### src/rtl/urng_pair_src_pkg.sv
// Shared definitions for the uniform-pair source.
//   - default generator seeds
//   - double-precision exponent bias and the bias used for 53-bit fixed point
//   - burst controller state encoding
//   - one step of the 64-bit xorshift generator
package urng_pair_src_pkg;

  localparam logic [63:0] SEED1_DFLT = 64'h9E3779B97F4A7C15;
  localparam logic [63:0] SEED2_DFLT = 64'hD1B54A32D192ED03;

  localparam int unsigned EXP_BIAS   = 1023;
  // A 53-bit integer r scaled by 2^-53 with MSB at bit p has exponent p-53.
  localparam int unsigned EXP_BIAS_U = EXP_BIAS - 53;

  typedef enum logic [1:0] {
    ST_IDLE,
    ST_RUN,
    ST_FLUSH
  } state_t;

  function automatic logic [63:0] xs64_next(input logic [63:0] x);
    logic [63:0] y;
    y = x;
    y = y ^ (y << 13);
    y = y ^ (y >> 7);
    y = y ^ (y << 17);
    return y;
  endfunction

endpackage

### src/rtl/urng_pair_src_if.sv
// Push bus from the uniform-pair source to the Gaussian transform.
//   pushout : pair valid this cycle (no backpressure)
//   U1, U2  : uniform doubles in (0,1)
// master drives the bus, slave consumes it.
interface urng_pair_src_if;
  logic        pushout;
  logic [63:0] U1;
  logic [63:0] U2;

  modport master (output pushout, output U1, output U2);
  modport slave  (input  pushout, input  U1, input  U2);
endinterface

### src/rtl/urng_pair_src_u53_to_fp64.sv
// Exact conversion of a 53-bit integer r to the double r*2^-53.
// Zero is treated as 1 so the result always lies in the open interval (0,1).
//   i_raw : 53-bit unsigned input
//   o_fp  : IEEE-754 double, sign always 0
module u53_to_fp64
  import urng_pair_src_pkg::*;
(
  input  logic [52:0] i_raw,
  output logic [63:0] o_fp
);

  logic [52:0] w_r;
  logic [5:0]  w_p;
  logic [51:0] w_frac;
  logic [10:0] w_exp;

  always_comb begin
    w_r = (i_raw == '0) ? 53'd1 : i_raw;

    w_p = '0;
    for (int unsigned i = 0; i < 53; i++) begin
      if (w_r[i]) w_p = 6'(i);
    end

    // Shifting the low 52 bits pushes the leading one out of the top,
    // leaving the fraction left-justified and zero-filled.
    w_frac = w_r[51:0] << (6'd52 - w_p);
    w_exp  = 11'(EXP_BIAS_U) + 11'(w_p);
    o_fp   = {1'b0, w_exp, w_frac};
  end

endmodule

### src/rtl/urng_pair_src.sv
// Uniform-pair source for the Box-Muller transform.
// Two xorshift64 generators feed a two-stage pipeline (issue, convert) that
// emits one (U1,U2) pair per clock for a go/count burst.
//   clk, rst          : clock, asynchronous active-low reset
//   seed_ld/seed1/2   : reload generators (IDLE only, zero -> default seed)
//   go/count          : start a burst of count pairs (IDLE only)
//   abort             : stop issuing; pairs already issued still emerge
//   busy, done        : burst in progress / one-cycle end-of-burst pulse
//   push              : pushout/U1/U2 bus towards the transform
module urng_pair_src
  import urng_pair_src_pkg::*;
#(
  parameter logic [63:0] SEED1 = SEED1_DFLT,
  parameter logic [63:0] SEED2 = SEED2_DFLT,
  parameter int unsigned CW    = 16
) (
  input  logic          clk,
  input  logic          rst,
  input  logic          seed_ld,
  input  logic [63:0]   seed1,
  input  logic [63:0]   seed2,
  input  logic          go,
  input  logic [CW-1:0] count,
  input  logic          abort,
  output logic          busy,
  output logic          done,
  urng_pair_src_if.master push
);

  state_t        r_state;
  logic [63:0]   r_x1;
  logic [63:0]   r_x2;
  logic [CW-1:0] r_rem;
  logic          r_flush_arm;
  logic [52:0]   r_raw1;
  logic [52:0]   r_raw2;
  logic          r_v1;
  logic          r_done;
  logic          r_busy;
  logic          r_pushout;
  logic [63:0]   r_u1;
  logic [63:0]   r_u2;

  logic          w_issue;
  logic [63:0]   w_nx1;
  logic [63:0]   w_nx2;
  logic [63:0]   w_fp1;
  logic [63:0]   w_fp2;

  assign w_issue = (r_state == ST_RUN) && !abort;
  assign w_nx1   = xs64_next(r_x1);
  assign w_nx2   = xs64_next(r_x2);

  // Burst controller and issue stage.
  // FLUSH ends once the issue stage is empty; r_flush_arm is pre-set when
  // coming from RUN so done lands the cycle after the final pushout, and
  // left clear for a zero-length burst so it still takes the nominal
  // two-cycle pipeline latency.
  always_ff @(posedge clk or negedge rst) begin
    if (!rst) begin
      r_state     <= ST_IDLE;
      r_x1        <= SEED1;
      r_x2        <= SEED2;
      r_rem       <= '0;
      r_flush_arm <= 1'b0;
      r_raw1      <= '0;
      r_raw2      <= '0;
      r_v1        <= 1'b0;
      r_done      <= 1'b0;
      r_busy      <= 1'b0;
    end else begin
      r_done <= 1'b0;
      r_v1   <= w_issue;
      if (w_issue) begin
        r_x1   <= w_nx1;
        r_x2   <= w_nx2;
        r_raw1 <= w_nx1[63:11];
        r_raw2 <= w_nx2[63:11];
      end

      case (r_state)
        ST_IDLE: begin
          if (seed_ld) begin
            r_x1 <= (seed1 == '0) ? SEED1 : seed1;
            r_x2 <= (seed2 == '0) ? SEED2 : seed2;
          end
          if (go) begin
            r_busy <= 1'b1;
            if (count != '0) begin
              r_state <= ST_RUN;
              r_rem   <= count;
            end else begin
              r_state     <= ST_FLUSH;
              r_flush_arm <= 1'b0;
            end
          end
        end

        ST_RUN: begin
          if (!abort) r_rem <= r_rem - CW'(1);
          if (abort || (r_rem == CW'(1))) begin
            r_state     <= ST_FLUSH;
            r_flush_arm <= 1'b1;
          end
        end

        ST_FLUSH: begin
          if (r_flush_arm && !r_v1) begin
            r_state     <= ST_IDLE;
            r_flush_arm <= 1'b0;
            r_done      <= 1'b1;
            r_busy      <= 1'b0;
          end else begin
            r_flush_arm <= 1'b1;
          end
        end

        default: r_state <= ST_IDLE;
      endcase
    end
  end

  u53_to_fp64 u_cvt1 (.i_raw(r_raw1), .o_fp(w_fp1));
  u53_to_fp64 u_cvt2 (.i_raw(r_raw2), .o_fp(w_fp2));

  // Convert stage: registered doubles and strobe.
  always_ff @(posedge clk or negedge rst) begin
    if (!rst) begin
      r_pushout <= 1'b0;
      r_u1      <= '0;
      r_u2      <= '0;
    end else begin
      r_pushout <= r_v1;
      if (r_v1) begin
        r_u1 <= w_fp1;
        r_u2 <= w_fp2;
      end
    end
  end

  assign busy         = r_busy;
  assign done         = r_done;
  assign push.pushout = r_pushout;
  assign push.U1      = r_u1;
  assign push.U2      = r_u2;

endmodule

### src/flat_wrapper.sv
// flat-port wrapper written by rule: the top's interface ports become plain ports
module urng_pair_src_flat import urng_pair_src_pkg::*;
#(
  parameter logic [63:0] SEED1 = SEED1_DFLT,
  parameter logic [63:0] SEED2 = SEED2_DFLT,
  parameter int unsigned CW    = 16
)
  (clk, rst, seed_ld, seed1, seed2, go, count, abort, busy, done, push_pushout, push_U1, push_U2);
  urng_pair_src_if push_i ();
  input  logic clk;
  input  logic rst;
  input  logic seed_ld;
  input  logic [63:0] seed1;
  input  logic [63:0] seed2;
  input  logic go;
  input  logic [CW-1:0] count;
  input  logic abort;
  output logic busy;
  output logic done;
  output wire logic [$bits(push_i.pushout)-1:0] push_pushout;
  output wire logic [$bits(push_i.U1)-1:0] push_U1;
  output wire logic [$bits(push_i.U2)-1:0] push_U2;
  assign push_pushout = push_i.pushout;
  assign push_U1 = push_i.U1;
  assign push_U2 = push_i.U2;
  urng_pair_src #(.SEED1(SEED1), .SEED2(SEED2), .CW(CW)) u_core (.clk(clk), .rst(rst), .seed_ld(seed_ld), .seed1(seed1), .seed2(seed2), .go(go), .count(count), .abort(abort), .busy(busy), .done(done), .push(push_i));
endmodule
### config.mk
export PLATFORM = ihp-sg13g2
export DESIGN_NAME = urng_pair_src_flat
export DESIGN_NICKNAME = d
export VERILOG_FILES = /design/src/rtl/urng_pair_src_pkg.sv /design/src/rtl/urng_pair_src_if.sv /design/src/rtl/urng_pair_src_u53_to_fp64.sv /design/src/rtl/urng_pair_src.sv /design/src/flat_wrapper.sv
export SDC_FILE = /design/constraint.sdc
export NUM_CORES = 1
export LEC_CHECK = 0
export BUFFER_PORTS_ARGS = -buffer_cell sg13g2_buf_2
export CAP_MARGIN = 15
export CORE_MARGIN = 20
export CORE_UTILIZATION = 40
export CTS_CLUSTER_DIAMETER = 30
export CTS_CLUSTER_SIZE = 6
export DETAILED_ROUTE_END_ITERATION = 7
export SYNTH_ARGS = -nofsm -noshare
export SYNTH_HDL_FRONTEND = slang
export SYNTH_SLANG_ARGS = --single-unit
### constraint.sdc
create_clock -name clk -period 6.43 [get_ports clk]
set_clock_uncertainty 0.15 [all_clocks]
set_input_delay 0.3215 -clock clk [delete_from_list [all_inputs] [get_ports clk]]
set_output_delay 0.3215 -clock clk [all_outputs]
set_load 0.01 [all_outputs]
==> results.txt, run 1 <==
----------------------------------------------------
[Status]
  Outcome ... finished, violations left
  Violations in the final reports ... max-fanout violations

[Drt]
  Detailed Route Iter0 Violations ... a little under 2000
  Routed via count divided by cell count ... roughly 6.9
  Metal3 routed WL ... around 76000 µm
  Routed len/inst ... 35.98 µm
  Total via count after detailed routing ... between 20000 and 30000
  Pre-Repair DR Iteration Count ... 5
  DRC viols ... 0
  Wl on Metal2 ... roughly 63000 µm
  WL Metal4 ... 6942 µm
  Detail Route Antenna Nets ... 0
  Final Routed Wirelength ... between 100000 and 150000 µm

[Clock tree]
  Total of hold buffers inserted after clock tree synthesis ... approximately 100
  Number of clock sinks ... 374
  Number of H-tree levels ... 4
  Clock slew seen by the registers of the worst setup and hold paths ... about 0.02 ns
  Max Buffers Root-to-Sink ... 3
  Number of clock buffers inserted by TritonCTS ... between 100 and 150
  Latest clock arrival within the worst-skew pair ... ~0.36 ns
  Number of buffers added for setup after CTS ... 0
  Total of cells resized after clock tree synthesis ... 0
  Clock tree from TritonCTS ... done
  CTS Root Buffer Type ... buf_16

[Setup path]
  Kind of end point of the critical path ... flop
  Cell with the largest stage delay on the worst path ... a221oi_1
  Number of cells on the critical path ... 15
  Path depth of the worst reg2reg path ... 15
  Critical register-to-register path endpoint ... u_core.push.U1[49]
  Critical register-to-register path startpoint ... u_core.r_raw1[5]
  Crit path arrival time ... approximately 3.7 ns
  Minimum setup slack among reg-to-reg paths ... roughly 2.8 ns
  Cell repeated most along the worst path ... buf_1
  Biggest fanout along the worst timing path ... 8
  Highest cell delay on the worst timing path ... around 0.37 ns
  Worst-path cell chain ... buf_1, inv_1, a221oi_1, o21ai_1, a221oi_1, a21oi_1, a21oi_1, xnor2_1, buf_1, buf_1, buf_1, nor2_1, a21o_1, a221oi_1, a22oi_1
  Sort of element at the start of the critical path ... flop
  Count of buffering cells on the critical path with inverters included ... 5
  Category of cells accounting for the largest share of critical-path delay ... compound AO/OA/AOI/OAI gates
  Req. time, crit path ... approximately 6.5 ns
  WS Path Type ... flop to flop

[STA]
  Max-fanout violation count ... 1
  Total setup violations reported at the end of the flow ... 0
  Pins Over Slew Limit ... 0
  Ratio of final minimum period to clock period ... 56.17%
  Relative slew slack ... 77.86%
  Transition at the pin with the smallest max-transition slack ... roughly 0.56 ns
  Final number of hold-violating endpoints ... 0
  Setup repair after global routing missed its margin ... false
  Fmax ... roughly 280 MHz
  Final period demand of the worst path ... between 3 and 4 ns
  Final setup TNS ... 0 ns
  Worst-case setup margin in the final layout ... 2.819 ns

[Placed design]
  Global placement routability congestion ... approximately 0.57
  Placement Setup Slack ... between 2 and 3 ns
  Port buffer count ... ~280
  Half-perimeter wire length of the detailed placement result ... approximately 120000 µm

[Synth]
  Yosys top cell by area ... dfrbpq_1
  Commonest register cell after synthesis ... dfrbpq_1
  Avg Inst Size Synth ... about 15 µm²
  Netlist Area Pre-Place ... 0.05282 mm²
  Area share of the largest cell type after synthesis ... 34.69%
  Dominant cell by count in the synthesized netlist ... o21ai_1
  Yosys warning total ... 1
  Post-synthesis sequential area ratio ... around a third
  Syn Inst Count ... 3546
  Top cells by area, synth ... dfrbpq_1 35%, xnor2_1 7.9%, o21ai_1 7.7%, mux2_1 5.6%, nand2_1 4.0%
  Top post-synthesis cells by count ... 447 x o21ai_1, 374 x dfrbpq_1, 290 x nand2_1, 288 x xnor2_1, 215 x buf_1
  Unique masters post-synth ... 37
  Total of flip-flops plus latches after synthesis ... between 300 and 400

[Final layout]
  Proportion of layout cells with a drive suffix above 1 ... approximately an eighth
  Number of nets in the layout ... 4145
  Utilization of the core after routing ... between 40% and 50%
  Area growth syn-to-layout ... 17.45%
  Number of diodes added for antenna fixing ... 0

[Min path]
  Class of the worst hold path ... primary input to flop
  Worst Hold Depth ... 3
  Endpoint of the worst hold path ... u_core.r_x2[7]
  Worst Min Path Start ... seed2[7]

[Flow run]
  Number of max-cap violations ... 0

[Floorplan]
  DIE AREA ... about 0.16 mm²
  Floorplan Core Area ... 0.1303 mm²
  Die Y ... ~400 µm
  Effective utilization at floorplan ... between 40% and 50%
  DIE WIDTH ... 403.4 µm
  Number of placement rows ... 95
  Number of placed I/O pins ... 280
  Tap Cells ... 0

[Global route]
  Via count of the first global-routing pass ... between 20000 and 30000
  Initial antenna violation count ... 0
  First-pass GRT wire length ... between 200000 and 250000 µm
  Remaining global-route overflow ... 0
  Global-route total usage across every layer ... 11.32%
  Maximum number of pins on one net before global-route repair ... 17

----------------------------------------------------
-- state kept, by name, indices dropped and copies added, names as in the netlist, 2 cells and up --
| register | cells |
|---|---|
| u_core.r_x2 | 64 |
| u_core.r_rem | 16 |
| u_core.r_raw2 | 53 |
| u_core.push.U1 | 58 |
| u_core.r_state | 2 |
| u_core.push.U2 | 59 |
| u_core.r_raw1 | 53 |
| u_core.r_x1 | 64 |
-- per-stage QoR --
stage	instance area, µm²	instances	hold slack (ns)
after CTS	62000	4083	0.0009530
after global placement	53510	3767	0.1230
after global routing	62030	4085	0.0003002
after detailed placement	53510	3767	0.1296
final	62030	4085	0.05155
after floorplan	52840	3549	0.04107
-- worst max path at each step --
stage,from,endpoint,slack [ns]
finish,u_core.r_raw1[5],u_core.push.U1[49],2.82
global route,u_core.r_raw1[5],u_core.push.U1[49],2.58
CTS,u_core.r_raw2[23],u_core.push.U2[46],2.89
detailed placement,u_core.r_raw2[23],u_core.push.U2[46],2.93
global placement,u_core.r_raw2[23],u_core.push.U2[46],2.99
floorplan,u_core.r_raw1[44],u_core.push.U1[41],4.22
-- cell families (layout without fill, tap and decap cells) --
logic type / Yosys count / after routing / synth area share, %
AND/OR/NAND/NOR: 1045 / 1045 / 18.01
AO/OA/AOI/OAI: 967 / 967 / 18.64
buffers and inverters: 602 / 1138 / 10.47
multiplexers: 202 / 202 / 8.414
XOR/XNOR: 355 / 355 / 9.758
flip-flops: 374 / 374 / 34.69
other: 1 / 4 / 0.01374
-- metal layers --
metal   share of wire, %  vias to the layer above  track usage, %
Metal4               4.7                       46          0.2840
Metal1                 -                    13705               -
Metal2                43                    13445           23.96
Metal3                52                     1045           21.13
Metal5              0.40                        -         0.05997
-- worst register-to-register path, delay by kind of cell (launching register included) --
family | cells | stage delay, ns
AO/OA/AOI/OAI | 8 | 1.77
XOR/XNOR | 1 | 0.33
buffers and inverters | 5 | 0.97
flip-flops | 1 | 0.19
AND/OR/NAND/NOR | 1 | 0.08
-- layout by cell type, fill, tap and decap left out, types with 67 or more instances in the layout --
cell and instances:
a22oi_1 161, dfrbpq_1 374, nor3_1 70, or2_1 68
inv_1 158, nand2_1 290, nor2_1 175, buf_2 276
o21ai_1 447, buf_16 129, a221oi_1 98, nor4_1 73
dlygate4sd3_1 105, mux2_1 163, xor2_1 67, buf_1 399
a21oi_1 195, xnor2_1 288
-- cell type report --
cell class	count	area, µm²
Clock buffer	151	6370
Timing Repair Buffer	780	7114
Sequential cell	374	18320
Fill cell	7636	68280
Tie cell	4	29.03
Multi-Input combinational cell	2569	28960
Inverter	145	802.0
Clock inverter	62	439.1
Power of run 1 is not shown: default switching activity piles up to over one toggle a cycle in this logic, so the estimate is an artifact.
==> run 2: changes to the inputs <==
Clock period 6.43 ns to 3.5 ns, I/O delays scaled along.
==> results.txt, run 2 (synthesized netlist as in run 1, its figures left out) <==
----------------------------------------------------
[Status]
  Outcome ... finished, violations left
  Violations in the final reports ... max-fanout violations

[Final layout]
  Area growth syn-to-layout ... 19.19%
  Commonest non-fill, non-tap cells in the layout ... 447 x o21ai_1, 411 x buf_1, 374 x dfrbpq_1, 292 x buf_2, 290 x nand2_1
  Number of diodes added for antenna fixing ... 0 (unchanged)
  Proportion of layout cells with a drive suffix above 1 ... 12.49% (about the same)
  Number of nets in the layout ... 4211 (+1.6%)
  Most common library cell in the layout ignoring fill and taps ... o21ai_1
  Filler instances ... 7551 (-1.1%)

[Floorplan]
  DIE WIDTH ... 403.4 µm (unchanged)
  Number of placed I/O pins ... 280 (unchanged)
  Tap Cells ... 0 (unchanged)
  DIE AREA ... 0.1627 mm² (unchanged)
  Die Y ... 403.4 µm (unchanged)
  Floorplan Core Area ... 0.1303 mm² (unchanged)
  Number of placement rows ... 95 (unchanged)
  Effective utilization at floorplan ... 40.53% (unchanged)

[Global route]
  Global-route total usage across every layer ... 11.63% (+0.31 points)
  Initial antenna violation count ... 0 (unchanged)
  Metal3 routing resource usage after global routing ... 21.60% (+0.47 points)
  First-pass GRT wire length ... 221000 µm (+2.7%)
  GRT busiest layer ... Metal2
  Via count of the first global-routing pass ... 29361 (+3.5%)
  Maximum number of pins on one net before global-route repair ... 17 (unchanged)
  GR Util Metal2 ... 24.54% (+0.58 points)
  Remaining global-route overflow ... 0 (unchanged)
  Metal4 track utilization from global routing ... 0.5065% (+0.22 points)

[STA]
  Final setup TNS ... 0 ns (unchanged)
  Ratio of final minimum period to clock period ... 92.58% (+36 points)
  Relative slew slack ... 75.05% (-2.8 points)
  Pins Over Slew Limit ... 0 (unchanged)
  Fmax ... 308.6 MHz (+11%)
  Final number of hold-violating endpoints ... 0 (unchanged)
  Max-fanout violation count ... 1 (unchanged)
  Setup repair after global routing missed its margin ... false
  Final period demand of the worst path ... 3.240 ns (-0.3712 ns)
  Total setup violations reported at the end of the flow ... 0 (unchanged)
  Transition at the pin with the smallest max-transition slack ... 0.6256 ns (+0.07049 ns)

[Min path]
  Class of the worst hold path ... primary input to flop
  Worst Min Path Start ... seed_ld
  Worst Hold Depth ... 4 (+1)
  Endpoint of the worst hold path ... u_core.r_x2[13]

[Drt]
  WL Metal4 ... 8159 µm (+18%)
  Pre-Repair DR Iteration Count ... 5 (unchanged)
  Wl on Metal2 ... 64940 µm (+2.4%)
  Total via count after detailed routing ... 28791 (+1.9%)
  Routed len/inst ... 36.39 µm (+1.1%)
  Metal3 routed WL ... 77240 µm (+1.6%)
  Detailed Route Iter0 Violations ... 2128 (+8.1%)
  Routed via count divided by cell count ... 6.943 (+0.42%)
  Detail Route Antenna Nets ... 0 (unchanged)
  DRC viols ... 0 (unchanged)
  Final Routed Wirelength ... 150900 µm (+2.7%)

[Clock tree]
  Max Buffers Root-to-Sink ... 3 (unchanged)
  Latest clock arrival within the worst-skew pair ... 0.35 ns (about the same)
  Total of cells resized after clock tree synthesis ... 0 (unchanged)
  Number of clock buffers inserted by TritonCTS ... 118 (-3.3%)
  Clock slew seen by the registers of the worst setup and hold paths ... 0.02 ns (about the same)
  Clock tree from TritonCTS ... done
  Number of buffers added for setup after CTS ... 0 (unchanged)
  Number of H-tree levels ... 4 (unchanged)
  Number of clock sinks ... 374 (unchanged)
  CTS Root Buffer Type ... buf_16
  Total of hold buffers inserted after clock tree synthesis ... 146 (+42%)

[Setup path]
  Count of buffering cells on the critical path with inverters included ... 4 (-1)
  Crit path arrival time ... 3.31 ns (-0.38 ns)
  Category of cells accounting for the largest share of critical-path delay ... simple AND/OR/NAND/NOR gates
  Critical register-to-register path startpoint ... u_core.r_raw2[10]
  Req. time, crit path ... 3.57 ns (-2.94 ns)
  Path depth of the worst reg2reg path ... 15 (unchanged)
  Critical register-to-register path endpoint ... u_core.push.U2[50]
  Kind of end point of the critical path ... flop
  Cell repeated most along the worst path ... buf_1
  Cell with the largest stage delay on the worst path ... nor4_1
  WS Path Type ... flop to flop
  Sort of element at the start of the critical path ... flop
  Minimum setup slack among reg-to-reg paths ... 0.26 ns (-2.56 ns)
  Biggest fanout along the worst timing path ... 8 (unchanged)
  Highest cell delay on the worst timing path ... 0.38 ns (about the same)
  Worst-path cell chain ... or4_1, a21oi_1, o21ai_1, a221oi_1, buf_1, buf_1, buf_1, buf_1, nor4_1, and2_1, nor4_1, mux2_1, mux2_1, a221oi_1, a21oi_1

[Placed design]
  Global placement routability congestion ... 0.5836 (+1.9%)
  Port buffer count ... 275 (unchanged)
  Half-perimeter wire length of the detailed placement result ... 121800 µm (+2.5%)

[Flow run]
  Number of max-cap violations ... 0 (unchanged)

----------------------------------------------------
-- run 2: cell types whose count changed in the layout (fill, tap and decap cells not counted), sizes merged --
cell,previous run,this run
inv,207,198
buf,826,856
dlygate4sd3,105,146
-- run 2: worst max path at each step --
| stage | startpoint | to | slack [ns] | cells past startpoint |
|---|---|---|---|---|
| final | u_core.r_raw2[10] | u_core.push.U2[50] | 0.26 | 15 |
| after CTS | u_core.r_raw2[16] | u_core.push.U2[47] | 0.42 | 13 |
| after global routing | u_core.r_raw2[22] | u_core.push.U2[50] | 0.09 | 15 |
| after detailed placement | u_core.r_raw2[16] | u_core.push.U2[47] | 0.42 | 13 |
| after floorplan | u_core.r_raw1[44] | u_core.push.U1[41] | 1.29 | 16 |
| after global placement | u_core.r_raw2[16] | u_core.push.U2[47] | 0.40 | 13 |
-- run 2: final cells by class --
type | count | area (µm²) | share of cell area, %
Clock inverter | 53 | 408.2 | 0.6485
Timing Repair Buffer | 850 | 8040 | 12.77
Clock buffer | 152 | 6394 | 10.16
Sequential cell | 374 | 18320 | 29.11
Inverter | 145 | 802.0 | 1.274
Multi-Input combinational cell | 2569 | 28960 | 46.00
Tie cell | 4 | 29.03 | 0.04612
-- run 2: per-layer routing --
| metal | up-vias | share of wire [%] |
|---|---|---|
| Metal3 | 1196 | 51 |
| Metal4 | 62 | 5.4 |
| Metal2 | 13689 | 43 |
| Metal5 | - | 0.38 |
| Metal1 | 13844 | - |
-- run 2: worst reg2reg max path, stage delays in order, from the launching register on --
cell,delay [ns]
dfrbpq_1,0.25
or4_1,0.24
a21oi_1,0.08
o21ai_1,0.10
a221oi_1,0.31
buf_1,0.22
buf_1,0.18
buf_1,0.19
buf_1,0.21
nor4_1,0.08
and2_1,0.10
nor4_1,0.38
mux2_1,0.22
mux2_1,0.20
a221oi_1,0.12
a21oi_1,0.08
-- run 2: per-stage QoR --
stage	hold WS [ns]	setup slack, ns	cells	util, %	cell area [µm²]
6_report	0.06694	0.2597	4147	48.31	62950
3_3_place_gp	0.1219	0.4047	3796	41.26	53760
2_1_floorplan	0.04107	1.289	3549	-	52840
3_5_place_dp	0.1256	0.4203	3796	41.26	53760
4_1_cts	0.008617	0.4191	4147	48.31	62950
5_1_grt	0.02012	0.09496	4147	48.31	62950
Power of run 2 is left out for the same reason.
==> run 3: changes to the inputs <==
Settings changed: MAX_ROUTING_LAYER from default to Metal4.
==> results.txt, run 3 (synthesized netlist as in run 1, its figures left out) <==
----------------------------------------------------
[Status]
  Outcome ... finished, violations left
  Violations in the final reports ... max-fanout violations

[Clock tree]
  Latest clock arrival within the worst-skew pair ... 0.35 ns (about the same)
  Number of buffers added for setup after CTS ... 0 (unchanged)
  Max Buffers Root-to-Sink ... 3 (unchanged)
  Total of hold buffers inserted after clock tree synthesis ... 146 (unchanged)
  Number of H-tree levels ... 4 (unchanged)
  Number of clock buffers inserted by TritonCTS ... 118 (unchanged)
  Clock slew seen by the registers of the worst setup and hold paths ... 0.02 ns (about the same)
  Total of cells resized after clock tree synthesis ... 0 (unchanged)
  CTS Root Buffer Type ... buf_16
  Number of clock sinks ... 374 (unchanged)
  Clock tree from TritonCTS ... done

[Global route]
  First-pass GRT wire length ... 222100 µm (+0.48%)
  Remaining global-route overflow ... 0 (unchanged)
  Initial antenna violation count ... 0 (unchanged)
  Via count of the first global-routing pass ... 29512 (+0.51%)
  Global-route total usage across every layer ... 16.05% (+4.4 points)
  Maximum number of pins on one net before global-route repair ... 17 (unchanged)

[Setup path]
  Biggest fanout along the worst timing path ... 8 (unchanged)
  Count of buffering cells on the critical path with inverters included ... 3 (-1)
  Sort of element at the start of the critical path ... flop
  Kind of end point of the critical path ... flop
  Highest cell delay on the worst timing path ... 0.48 ns (+0.10 ns)
  Path depth of the worst reg2reg path ... 13 (-2)
  Worst-path cell chain ... buf_1, a21oi_1, nor4_1, a221oi_1, o21ai_1, buf_1, buf_1, o21ai_1, a21o_1, mux2_1, a221oi_1, a221oi_1, a21oi_1
  WS Path Type ... flop to flop
  Critical register-to-register path startpoint ... u_core.r_raw2[16]
  Critical register-to-register path endpoint ... u_core.push.U2[47]
  Crit path arrival time ... 3.29 ns (-0.02 ns)
  Minimum setup slack among reg-to-reg paths ... 0.28 ns (+0.02 ns)
  Req. time, crit path ... 3.57 ns (about the same)
  Number of cells on the critical path ... 13 (-2)
  Category of cells accounting for the largest share of critical-path delay ... compound AO/OA/AOI/OAI gates
  Cell with the largest stage delay on the worst path ... o21ai_1

[Placed design]
  Placement Setup Slack ... 0.4203 ns (unchanged)
  Global placement routability congestion ... 0.7315 (+25%)
  Half-perimeter wire length of the detailed placement result ... 121800 µm (unchanged)
  Port buffer count ... 275 (unchanged)

[Drt]
  Total via count after detailed routing ... 28812 (+0.073%)
  Detail Route Antenna Nets ... 0 (unchanged)
  Final Routed Wirelength ... 151000 µm (about the same)
  Routed via count divided by cell count ... 6.948 (about the same)
  Pre-Repair DR Iteration Count ... 5 (unchanged)
  Routed len/inst ... 36.42 µm (about the same)
  DRC viols ... 0 (unchanged)
  Detailed Route Iter0 Violations ... 2168 (+1.9%)

[Min path]
  Endpoint of the worst hold path ... u_core.r_x2[13]
  Worst Min Path Start ... seed_ld
  Class of the worst hold path ... primary input to flop
  Worst Hold Depth ... 4 (unchanged)

[Final layout]
  Proportion of layout cells with a drive suffix above 1 ... 12.49% (unchanged)
  Number of diodes added for antenna fixing ... 0 (unchanged)
  Most common library cell in the layout ignoring fill and taps ... o21ai_1
  Area growth syn-to-layout ... 19.19% (unchanged)
  Number of nets in the layout ... 4211 (unchanged)
  Commonest non-fill, non-tap cells in the layout ... 447 x o21ai_1, 411 x buf_1, 374 x dfrbpq_1, 292 x buf_2, 290 x nand2_1

[Floorplan]
  DIE AREA ... 0.1627 mm² (unchanged)
  Floorplan Core Area ... 0.1303 mm² (unchanged)
  Number of placement rows ... 95 (unchanged)
  Tap Cells ... 0 (unchanged)
  Number of placed I/O pins ... 280 (unchanged)
  DIE WIDTH ... 403.4 µm (unchanged)
  Effective utilization at floorplan ... 40.53% (unchanged)
  Die Y ... 403.4 µm (unchanged)

[STA]
  Pins Over Slew Limit ... 0 (unchanged)
  Relative slew slack ... 77.59% (+2.5 points)
  Final period demand of the worst path ... 3.217 ns (-0.02332 ns)
  Transition at the pin with the smallest max-transition slack ... 0.5620 ns (-0.06364 ns)
  Total setup violations reported at the end of the flow ... 0 (unchanged)
  Max-fanout violation count ... 1 (unchanged)
  Final setup TNS ... 0 ns (unchanged)
  Final number of hold-violating endpoints ... 0 (unchanged)
  Ratio of final minimum period to clock period ... 91.91% (-0.67 points)
  Fmax ... 310.9 MHz (+0.72%)
  Worst-case setup margin in the final layout ... 0.2830 ns (+0.02332 ns)
  Setup repair after global routing missed its margin ... false

[Flow run]
  Number of max-cap violations ... 0 (unchanged)

----------------------------------------------------
-- run 3: cell counts in the layout (fill, tap and decap cells not counted) --
Identical to the previous run, type by type.
-- run 3: per-stage QoR --
stage | cells | utilization (%) | cell area (µm²) | hold slack [ns]
finish | 4147 | 48.31 | 62950 | 0.06965
global route | 4147 | 48.31 | 62950 | 0.01394
detailed placement | 3796 | 41.26 | 53760 | 0.1256
floorplan | 3549 | - | 52840 | 0.04107
global placement | 3796 | 41.26 | 53760 | 0.1219
CTS | 4147 | 48.31 | 62950 | 0.008617
-- run 3: final cells by class --
type / count / area, µm²
clock buffers: 152 / 6394
fillers: 7551 / 67360
multi-input cells: 2569 / 28960
flip-flops and latches: 374 / 18320
tie cells: 4 / 29.03
clock inverters: 53 / 408.2
inverters: 145 / 802.0
repair buffers: 850 / 8040
-- run 3: worst max path at each step --
stage                      startpoint  slack [ns]                  to
detailed placement  u_core.r_raw2[16]        0.42  u_core.push.U2[47]
floorplan           u_core.r_raw1[44]        1.29  u_core.push.U1[41]
global placement    u_core.r_raw2[16]        0.40  u_core.push.U2[47]
finish              u_core.r_raw2[16]        0.28  u_core.push.U2[47]
CTS                 u_core.r_raw2[16]        0.42  u_core.push.U2[47]
global route        u_core.r_raw2[22]        0.10  u_core.push.U2[50]
-- run 3: layer usage --
| metal | wire length (µm) | track usage (%) |
|---|---|---|
| Metal5 | 0 | - |
| Metal3 | 78000 | 21.70 |
| Metal2 | 65830 | 24.83 |
| Metal4 | 7222 | 0.1970 |
-- run 3: worst register-to-register path: cells and delay by family (launching register included) --
family,cells,stage delay [ns]
AO/OA/AOI/OAI,8,1.64
buffers and inverters,3,0.75
flip-flops,1,0.25
multiplexers,1,0.14
AND/OR/NAND/NOR,1,0.15
Power of run 3 is left out for the same reason.
